### config.mk
export PLATFORM = asap7
export DESIGN_NAME = fifo_ptr_flag
export DESIGN_NICKNAME = d
export VERILOG_FILES = /design/src/rtl/fifo_ptr_flag.sv
export SDC_FILE = /design/constraint.sdc
export NUM_CORES = 1
export LEC_CHECK = 0
export BUFFER_PORTS_ARGS = -buffer_cell BUFx2_ASAP7_75t_R
export CAP_MARGIN = 0
export CORE_ASPECT_RATIO = 1.5
export CORE_UTILIZATION = 38
export CORNER = WC
export DETAILED_ROUTE_END_ITERATION = 10
export GPL_TIMING_DRIVEN = 1
export PLACE_DENSITY = 0.61
export SLEW_MARGIN = 20
export SYNTH_ARGS = -nofsm -noshare
export SYNTH_HDL_FRONTEND = slang
export SYNTH_SLANG_ARGS = --single-unit
### constraint.sdc
# times in ps, capacitances in fF
create_clock -name clk -period 2000 [get_ports clk]
set_clock_uncertainty 15 [all_clocks]
set_input_delay 400 -clock clk [delete_from_list [all_inputs] [get_ports clk]]
set_output_delay 400 -clock clk [all_outputs]
set_load 10 [all_outputs]
### src/rtl/fifo_ptr_flag.sv
// Async-FIFO pointer/flag block for one clock domain. It keeps binary and Gray pointers and a remote-pointer
// synchroniser, and registers full|empty, almost, fill level and a sticky overflow/underflow error.
module fifo_ptr_flag #(
  parameter int ADDR        = 5,
  parameter int MODE        = 0,
  parameter int SYNC_STAGES = 2,
  parameter int ALMOST_TH   = 4
) (
  input  logic            clk,
  input  logic            reset_b,
  input  logic            op_i,
  input  logic [ADDR:0]   remote_gray_i,
  input  logic            clr_err_i,
  output logic            en_o,
  output logic [ADDR-1:0] addr_o,
  output logic [ADDR:0]   ptr_bin_o,
  output logic [ADDR:0]   ptr_gray_o,
  output logic            status_o,
  output logic            almost_o,
  output logic [ADDR:0]   level_o,
  output logic            err_o
);
  localparam int            PW           = ADDR + 1;
  localparam logic [PW-1:0] DEPTH        = PW'(2 ** ADDR);
  localparam logic [PW-1:0] TH           = PW'(ALMOST_TH);
  localparam logic          RESET_STATUS = (MODE != 0);

  logic [SYNC_STAGES-1:0][PW-1:0] sync_q;
  logic [PW-1:0] rsync, rbin;
  logic [PW-1:0] bin_q, bin_d, gray_q, gray_d, level_q, level_d;
  logic          status_q, status_d, almost_q, almost_d, err_q, err_d;

  // Plain flop chain: no logic between stages so each bit resolves independently.
  always_ff @(posedge clk or negedge reset_b) begin
    if (!reset_b) sync_q <= '0;
    else          sync_q <= {sync_q[SYNC_STAGES-2:0], remote_gray_i};
  end

  assign rsync = sync_q[SYNC_STAGES-1];

  always_comb begin
    rbin = '0;
    for (int i = 0; i < PW; i++) rbin[i] = ^(rsync >> i);
  end

  always_comb begin
    en_o   = op_i & ~status_q;
    bin_d  = bin_q + {{ADDR{1'b0}}, en_o};
    gray_d = bin_d ^ (bin_d >> 1);
    err_d  = (op_i & status_q) | (err_q & ~clr_err_i);
    if (MODE == 0) begin
      // Full when the write pointer is exactly one lap ahead of the read pointer.
      status_d = (gray_d == {~rsync[ADDR:ADDR-1], rsync[ADDR-2:0]});
      level_d  = bin_d - rbin;
      almost_d = (level_d >= DEPTH - TH);
    end else begin
      status_d = (gray_d == rsync);
      level_d  = rbin - bin_d;
      almost_d = (level_d <= TH);
    end
  end

  always_ff @(posedge clk or negedge reset_b) begin
    if (!reset_b) begin
      bin_q    <= '0;
      gray_q   <= '0;
      level_q  <= '0;
      status_q <= RESET_STATUS;
      almost_q <= RESET_STATUS;
      err_q    <= 1'b0;
    end else begin
      bin_q    <= bin_d;
      gray_q   <= gray_d;
      level_q  <= level_d;
      status_q <= status_d;
      almost_q <= almost_d;
      err_q    <= err_d;
    end
  end

  assign addr_o     = bin_q[ADDR-1:0];
  assign ptr_bin_o  = bin_q;
  assign ptr_gray_o = gray_q;
  assign status_o   = status_q;
  assign almost_o   = almost_q;
  assign level_o    = level_q;
  assign err_o      = err_q;

endmodule
==> out/qor.yml, run 1 <==
postLayoutCoreUtil_pct: 49.1
synthTopCellsByCount: "DFFASRHQNx1, INVx1, XNOR2x2, AO21x1, BUFx2"
io_pins: 37
async_flop_share_pct: 100
ys_seq_elements: 32
wire_per_inst_um: 1.20
cts_tree: "built"
endpoint_kind: "primary output"
overflow: 0
dr_wl_m3_um: 185
grt_max_degree: 33
vias: 1343
num_rows: 35
start_kind: "input port"
synth.area.top_cells: "DFFASRHQNx1, XNOR2x2, INVx1"
wl_um: 342
core_um2: 60.7
n_antenna_cell: 0
ant_nets: 0
viasPerCell: 4.70
syn_area_um2: 24.1
synth.distinct_cells: 32
finalSetupViolCount: 0
synth_top_area_cell: "DFFASRHQNx1"
p_per_area_mw_per_mm2: 3390
slew_viol_final: 0
layout-drive-gt1-share_pct: 40.3
gp_congestion: 0.502
syn_area_per_cell_um2: 0.159
power_leakage_nw: 236
cts_buffers: 5
grt_pass1_wl_um: 566
finalHoldViolations: 0
seq_area_frac_synth_pct: 50.3
reg2reg_depth: 11
hp-class: "reg -> reg"
cts_resized: 0
yosysWarnings: 1
portBuffers: 36
syn2layout_area_growth_pct: 23.8
cts-root-buf: "BUFx2"
cts_hold_buf: 0
hp-start: "sync_q[2]"
worstPathMaxFanout: 6
ys.flop_type: "DFFASRHQNx1"
synth.top_cell.area_share_pct: 50.3
rsz0062_at_grt: "no"
first_pass_iters: 4
clk_path_buf_depth: 2
path_class: "in -> out"
nNetsFinal: 227
r2r_slack_ps: 1314
drc_errors: 0
whs_endpoint: "rsync[2]"
drv_cap: 0
dieArea_um2: 100
chipWidth_um: 8.50
max_freq_ghz: 1.04
worst_pin_slew_ps: 209
whs_path_depth: 1
wl_m4_um: 29
grt_use_total_pct: 4.67
worstPathRequired_ps: 1585
status: "finished, final reports clean"
htree_levels: 2
first_iter_violations: 20
grt_pass1_vias: 1307
arrival_ps: 546
clk_latency_ps: 74
fin_tns_setup_ps: 0
fin_crit_ps: 961
postCtsSetupBuffers: 0
initial_core_util_pct: 39.7
die_h_um: 11.8
reg2reg_to: "almost_o"
detailed_place_hpwl_um: 274
period_share_pct: 48.1
synth_cells: 152
r2r_start: "rsync[5]"
numClockSinks: 32
slew_headroom_pct: 34.8
clkTransAtPathRegs_ps: 45
drt-m2-wl_um: 104
irDropWorstVdd_mv: 0.584
## sequential cells by signal, indices dropped and copies added (netlist names)
signal	count
err_o	1
status_o	1
rsync	6
almost_o	1
level_o	6
ptr_gray_o	5
sync_q	6
ptr_bin_o	6
## worst max-delay path by stage
stage / to / startpoint
2_1_floorplan: en_o / op_i
3_3_place_gp: en_o / op_i
3_5_place_dp: en_o / op_i
4_1_cts: en_o / op_i
5_1_grt: en_o / op_i
6_report: en_o / op_i
## cell families (layout without fill, tap and decap cells)
group | count (synthesis) | count (layout) | synth area share, %
simple gates | 27 | 27 | 11.0
compound gates | 21 | 21 | 9.73
fa+ha+maj | 1 | 1 | 0.846
buf+inv | 43 | 76 | 9.92
other cells | 1 | 32 | 0.181
xor+xnor | 27 | 27 | 18.0
flops | 32 | 32 | 50.3
## per-layer routing
layer	GRT usage (%)	share of wire (%)	vias to the layer above
M6	0	0	0
M7	0	0	-
M3	9.87	54	48
M2	7.63	30	724
M1	-	-	548
M5	2.87	6.4	0
M4	2.58	8.5	23
## critical path, stage by stage
cell	delay [ps]
BUFx2	29
NAND2x2	31
INVx2	26
BUFx2	59
## cell type report
type,count,area (um2)
inverter,33,1.46
tie,32,1.40
timing repair buffer,36,2.62
sequential,32,12.1
clock buffer,7,0.642
tap,70,2.04
multi-input combinational,76,9.55
fill,334,30.9
## through the flow
step | instance area, um2 | hold WS [ps] | cells | total power, mW | setup WS (ps)
final | 29.8 | 45.0 | 286 | 0.101 | 1039
after global routing | 29.8 | 49.6 | 286 | 0.105 | 1034
after CTS | 29.8 | 47.7 | 286 | 0.102 | 1039
after detailed placement | 29.2 | 52.9 | 279 | 0.0936 | 1039
after global placement | 29.2 | 52.3 | 279 | 0.0934 | 1039
after floorplan | 25.5 | 52.2 | 183 | 0.0869 | 1113
## placed cells by master (no fill, tap or decap), types with 2 or more instances in the layout
master / Yosys / layout
OA21x2: 2 / 2
NOR2x1: 5 / 5
OR2x2: 3 / 3
DFFASRHQNx1: 32 / 32
NOR2x2: 2 / 2
AO32x1: 2 / 2
TIEHIx1: 1 / 32
AND3x1: 3 / 3
BUFx2: 6 / 42
OA211x2: 2 / 2
XNOR2x2: 25 / 25
AND4x1: 2 / 2
INVx1: 32 / 32
OR3x1: 3 / 3
AO22x1: 2 / 2
AND2x2: 5 / 5
AO21x1: 9 / 9
## power by group
group	internal, mW	switching [mW]
combinational	0.0262	0.0414
clock	0.00400	0.00456
sequential	0.0215	0.00331
total	0.0516	0.0493
Power figures use the tool's default switching activity.
==> inputs of run 2 (changes only) <==
==> constraint.sdc (replaced) <==
# times in ps, capacitances in fF
create_clock -name clk -period 940 [get_ports clk]
set_clock_uncertainty 15 [all_clocks]
set_input_delay 188 -clock clk [delete_from_list [all_inputs] [get_ports clk]]
set_output_delay 188 -clock clk [all_outputs]
set_load 10 [all_outputs]
==> run 2 against run 1 <==
Against the previous run:
- via count grew 3.2%
- worst setup slack lost 780 ps
- clock power grew 54%
- first-iteration DRC count increased by 30%
- register-to-register slack worse by 1100 ps
- critical path depth rose by 7
==> out/qor.yml, run 2 (synthesized netlist as in run 1, its figures left out) <==
wire_per_inst_um: 1.22  # was 1.20 um
initial_core_util_pct: 39.7  # unchanged
worstPathMaxFanout: 6  # unchanged
die_h_um: 11.8  # unchanged
fin_crit_ps: 679
irDropWorstVdd_mv: 1.13  # was 0.584 mV
switching_power_mw: 0.105  # was 0.0493 mW
fin_tns_setup_ps: 0  # unchanged
viasPerCell: 4.88  # was 4.70
n_antenna_cell: 0  # unchanged
dp_cells: 279  # unchanged
num_rows: 35  # unchanged
reg2reg_to: "almost_o"  # unchanged
cts_resized: 0  # unchanged
clk_latency_ps: 73  # was 74 ps
syn2layout_area_growth_pct: 22.6  # was 23.8%
p_seq_share_pct: 25.1  # was 24.6%
grt_pass1_vias: 1323  # was 1,307
crit_path_frequent_cell: "XNOR2x2"  # was BUFx2
p_int_mw: 0.106  # was 0.0516 mW
hp-start: "sync_q[2]"  # unchanged
rsz0062_at_grt: "no"  # unchanged
start_kind: "flop"  # was input port
layout-drive-gt1-share_pct: 39.7  # was 40.3%
drv_cap: 0  # unchanged
endpoint_kind: "flop"  # was primary output
portBuffers: 36  # unchanged
core_um2: 60.7  # unchanged
max_freq_ghz: 1.47
whs_path_depth: 1  # unchanged
dieArea_um2: 100  # unchanged
p_per_area_mw_per_mm2: 7120  # was 3390 mW/mm2
overflow: 0  # unchanged
fill_cells: 325  # was 334
cts_buffers: 5  # unchanged
slew_viol_final: 0  # unchanged
ant_nets: 0  # unchanged
worst_pin_slew_ps: 207  # was 209 ps
swShare_pct: 49.7  # was 48.7%
combPwrFrac_pct: 68.6  # was 67.0%
nNetsFinal: 227  # unchanged
drc_errors: 0  # unchanged
cts_tree: "built"  # unchanged
clkTransAtPathRegs_ps: 39  # was 45 ps
vias: 1386  # was 1,343
crit_chain: "XNOR2x2 -> XNOR2x2 -> XNOR2x2 -> XNOR2x2 -> NOR2x1 -> FAx1 -> AO32x1 -> AO21x1 -> OA211x2 -> XNOR2x1 -> AO32x1"  # was BUFx2 -> NAND2x2 -> INVx2 -> BUFx2
r2r_slack_ps: 261  # was 1314 ps
clk_path_buf_depth: 2  # unchanged
slew_headroom_pct: 35.4  # was 34.8%
io_pins: 37  # unchanged
status: "finished, final reports clean"  # unchanged
final_cells: 284  # was 286
path_class: "reg -> reg"  # was in -> out
final_cell_mix: "BUFx2, INVx1, DFFASRHQNx1, TIEHIx1, XNOR2x2"  # unchanged
period_share_pct: 72.2
grt_use_total_pct: 4.64  # was 4.67%
chipWidth_um: 8.50  # unchanged
placed_area_um2: 29.2  # unchanged
reg2reg_depth: 11  # unchanged
finalInstanceArea_um2: 29.6  # was 29.8 um2
clkPwrFrac_pct: 6.3  # was 8.5%
slowest_delay_ps: 115  # was 59 ps
crit_slowest_cell: "DFFASRHQNx1"  # was BUFx2
htree_levels: 2  # unchanged
postCtsSetupBuffers: 0  # unchanged
r2r_start: "rsync[5]"  # unchanged
worstPathRequired_ps: 971  # was 1585 ps
power_leakage_nw: 231  # was 236 nW
whs_endpoint: "rsync[2]"  # unchanged
hp-class: "reg -> reg"  # unchanged
numClockSinks: 32  # unchanged
cts_hold_buf: 0  # unchanged
finalHoldViolations: 0  # unchanged
final_common_cell: "BUFx2"  # unchanged
cts-root-buf: "BUFx2"  # unchanged
gp_congestion: 0.517  # was 0.502
wl_um: 346  # was 342 um
total_power_mw: 0.210  # was 0.101 mW
detailed_place_hpwl_um: 283  # was 274 um
grt_max_degree: 33  # unchanged
finalSetupViolCount: 0  # unchanged
first_iter_violations: 26  # was 20
first_pass_iters: 3  # was 4
arrival_ps: 709  # was 546 ps
grt_pass1_wl_um: 565  # was 566 um
==> run 2: worst max-delay path by stage <==
stage	start	endpoint	slack, ps
3_5_place_dp	rsync[5]	almost_o	265
3_3_place_gp	rsync[5]	almost_o	272
2_1_floorplan	rsync[5]	almost_o	263
4_1_cts	rsync[5]	almost_o	261
6_report	rsync[5]	almost_o	261
5_1_grt	rsync[5]	almost_o	248
==> run 2: cell type report <==
| cell class | count | area (um2) | area share, % |
|---|---|---|---|
| Sequential cell | 32 | 12.1 | 41.0 |
| Timing Repair Buffer | 36 | 2.62 | 8.88 |
| Inverter | 33 | 1.46 | 4.93 |
| Tap cell | 70 | 2.04 | 6.90 |
| Tie cell | 32 | 1.40 | 4.73 |
| Multi-Input combinational cell | 76 | 9.55 | 32.3 |
| Clock buffer | 5 | 0.365 | 1.23 |
==> run 2: power groups by stage <==
stage               clock, mW  combinational [mW]  sequential, mW
floorplan                   0               0.134          0.0510
global placement            0               0.145          0.0537
detailed placement          0               0.145          0.0539
CTS                    0.0136               0.146          0.0530
global route           0.0146               0.150          0.0537
finish                 0.0132               0.144          0.0529
==> run 2: worst max-delay path, delay by kind of cell (launching register included) <==
kind,cells,cell delay (ps)
xor gates and xnor gates,5,275
AOI/OAI and AO/OA,4,179
DFF,1,115
adders and majority gates,1,45
and+or+nand+nor,1,24
==> run 2: per-stage QoR <==
| step | hold slack [ps] | utilization [%] | setup WS, ps |
|---|---|---|---|
| detailed placement | 53.0 | 48.1 | 265 |
| CTS | 51.9 | 48.7 | 261 |
| global route | 53.6 | 48.7 | 248 |
| floorplan | 52.2 | - | 263 |
| global placement | 52.3 | 48.1 | 272 |
| finish | 51.7 | 48.7 | 261 |
==> run 2: metal layers <==
metal  wire, um  global-route usage (%)  part of all wire (%)  up-vias
M7            0                       0                     0        -
M6            0                       0                     0        0
M5           21                    2.65                   6.1        0
M4           33                    2.50                   9.5       25
M3          189                    10.1                    55       69
M2          100                    7.51                    29      745
M1            -                       -                     -      547
==> inputs of run 3 (changes only) <==
--- a/config.mk
+++ b/config.mk
@@ -12,7 +12,7 @@
 export CORNER = WC
 export DETAILED_ROUTE_END_ITERATION = 10
 export GPL_TIMING_DRIVEN = 1
-export PLACE_DENSITY = 0.61
+export PLACE_DENSITY = 0.63
 export SLEW_MARGIN = 20
 export SYNTH_ARGS = -nofsm -noshare
 export SYNTH_HDL_FRONTEND = slang
==> constraint.sdc (replaced) <==
# times in ps, capacitances in fF
create_clock -name clk -period 610 [get_ports clk]
set_clock_uncertainty 15 [all_clocks]
set_input_delay 122 -clock clk [delete_from_list [all_inputs] [get_ports clk]]
set_output_delay 122 -clock clk [all_outputs]
set_load 10 [all_outputs]
==> run 3 against run 2 <==
Against the previous run:
- largest power group unchanged
- flip-flop and latch count is the same
- wire length stayed put
- the run now ends with negative setup slack unresolved
- register-to-register slack got worse by 270 ps
- non-clock buffer count rose by 12
- largest cell class unchanged
- worst setup slack lost 270 ps
- via count rose by 2.7%
- maximum frequency rose by 10%
==> out/qor.yml, run 3 (synthesized netlist as in run 1, its figures left out) <==
status: "finished with violations"  # was finished, final reports clean
violations: "negative setup slack"
portBuffers: 36  # unchanged
layout-drive-gt1-share_pct: 43.7  # was 39.7%
max_freq_ghz: 1.62  # was 1.47 GHz
final_cell_mix: "BUFx2, INVx1, DFFASRHQNx1, TIEHIx1, XNOR2x2"  # unchanged
clkPwrFrac_pct: 9.3  # was 6.3%
power_leakage_nw: 250  # was 231 nW
fill_cells: 322  # was 325
io_pins: 37  # unchanged
cts_tree: "built"  # unchanged
grt_pass1_vias: 1463  # was 1,323
clk_latency_ps: 76  # was 73 ps
nNetsFinal: 239  # was 227
detailed_place_hpwl_um: 283  # about the same
worst_pin_slew_ps: 206  # was 207 ps
grt_use_total_pct: 4.93  # was 4.64%
fin_crit_ps: 616  # was 679 ps
swShare_pct: 48.1  # was 49.7%
crit_chain: "XNOR2x2 -> XNOR2x2 -> XNOR2x2 -> XNOR2x2 -> NOR2x1 -> FAx1 -> AO32x1 -> AO21x1 -> OA211x2 -> XNOR2x1 -> AO32x1"  # unchanged
setup_ws_ps: -6.24  # was 261 ps
dieArea_um2: 100  # unchanged
viasPerCell: 4.76  # was 4.88
grt_pass1_wl_um: 604  # was 565 um
cts_hold_buf: 0  # unchanged
ant_nets: 0  # unchanged
clkTransAtPathRegs_ps: 45  # was 39 ps
slew_headroom_pct: 35.7  # was 35.4%
initial_core_util_pct: 39.7  # unchanged
p_per_area_mw_per_mm2: 11000  # was 7120 mW/mm2
wl_um: 346  # unchanged
slowest_delay_ps: 105  # was 115 ps
cts_buffers: 5  # unchanged
total_power_mw: 0.341  # was 0.210 mW
switching_power_mw: 0.164  # was 0.105 mW
p_int_mw: 0.177  # was 0.106 mW
crit_path_frequent_cell: "XNOR2x2"  # unchanged
postLayoutCoreUtil_pct: 50.8  # was 48.7%
die_h_um: 11.8  # unchanged
postCtsSetupBuffers: 1  # was 0
finalHoldViolations: 0  # unchanged
multi_input_area_um2: 9.55  # unchanged
fin_tns_setup_ps: -6.24  # was 0 ps
arrival_ps: 650  # was 709 ps
rsz0062_at_grt: "yes"  # was no
endpoint_kind: "flop"  # unchanged
first_pass_iters: 2  # was 3
n_antenna_cell: 0  # unchanged
wire_per_inst_um: 1.16  # was 1.22 um
syn2layout_area_growth_pct: 28.0  # was 22.6%
worstPathMaxFanout: 3  # was 6
cts_resized: 0  # unchanged
start_kind: "flop"  # unchanged
num_rows: 35  # unchanged
drv_cap: 0  # unchanged
hp-class: "in -> reg"  # was reg -> reg
p_seq_share_pct: 23.5  # was 25.1%
slew_viol_final: 0  # unchanged
clk_path_buf_depth: 2  # unchanged
final_common_cell: "BUFx2"  # unchanged
vias: 1423  # was 1,386
gp_congestion: 0.504  # was 0.517
cts-root-buf: "BUFx2"  # unchanged
crit_slowest_cell: "DFFASRHQNx1"  # unchanged
overflow: 0  # unchanged
path_buf_inv: 0  # unchanged
worstPathRequired_ps: 644  # was 971 ps
period_share_pct: 101  # was 72.2%
core_um2: 60.7  # unchanged
drc_errors: 0  # unchanged
grt_max_degree: 33  # unchanged
first_iter_violations: 28  # was 26
finalSetupViolCount: 1  # was 0
combPwrFrac_pct: 67.1  # was 68.6%
seqCellArea_um2: 12.1  # unchanged
path_class: "reg -> reg"  # unchanged
critPathTopFamily: "XOR/XNOR gates"  # unchanged
r2r_slack_ps: -6  # was 261 ps
chipWidth_um: 8.50  # unchanged
numClockSinks: 32  # unchanged
htree_levels: 2  # unchanged
irDropWorstVdd_mv: 1.93  # was 1.13 mV
==> run 3: cell types whose count changed in the layout (fill, tap and decap cells not counted), sizes merged <==
cell,previous run,this run
BUF,41,55
INV,33,34
==> run 3: area by class of cell <==
cell class / instances / share of cell area, %
clock buffers: 7 / 2.31
clock inverters: 1 / 0.236
inverters: 33 / 4.72
multi-input cells: 76 / 30.9
flip-flops and latches: 32 / 39.3
well taps: 70 / 6.61
tie cells: 32 / 4.53
repair buffers: 48 / 11.3
==> run 3: path summary, 6_finish.rpt <==
path / from / end / cells after the start
worst max-delay path: rsync[4] / almost_o / 11
worst min-delay path: remote_gray_i[3] / sync_q[3] / 1
worst max register to register: rsync[4] / almost_o / 11
worst min register to register: sync_q[1] / rsync[1] / 1
max in group asynchronous: reset_b / ptr_bin_o[4] / 1
min in group asynchronous: reset_b / rsync[1] / 1
==> run 3: per-stage QoR <==
stage | hold WS, ps | setup slack [ps] | instances | instance area (um2)
after floorplan | 52.2 | -62.8 | 183 | 25.5
after global placement | 52.3 | 5.67 | 290 | 30.0
after detailed placement | 53.6 | -0.353 | 290 | 30.0
after CTS | 22.1 | -6.58 | 299 | 30.9
after global routing | 15.9 | -23.3 | 299 | 30.9
final | 25.4 | -6.24 | 299 | 30.9
==> run 3: power by group through the flow <==
stage	registers (mW)	logic, mW	clock network, mW
2_1_floorplan	0.0786	0.206	0
3_3_place_gp	0.0817	0.230	0
3_5_place_dp	0.0819	0.231	0
4_1_cts	0.0804	0.231	0.0326
5_1_grt	0.0815	0.237	0.0342
6_report	0.0802	0.229	0.0318
==> run 3: per-layer routing <==
layer | wire [um] | global-route usage (%)
M2 | 101 | 7.64
M3 | 189 | 11.1
M5 | 25 | 2.87
M6 | 0 | 0
M7 | 0 | 0
M4 | 29 | 2.45
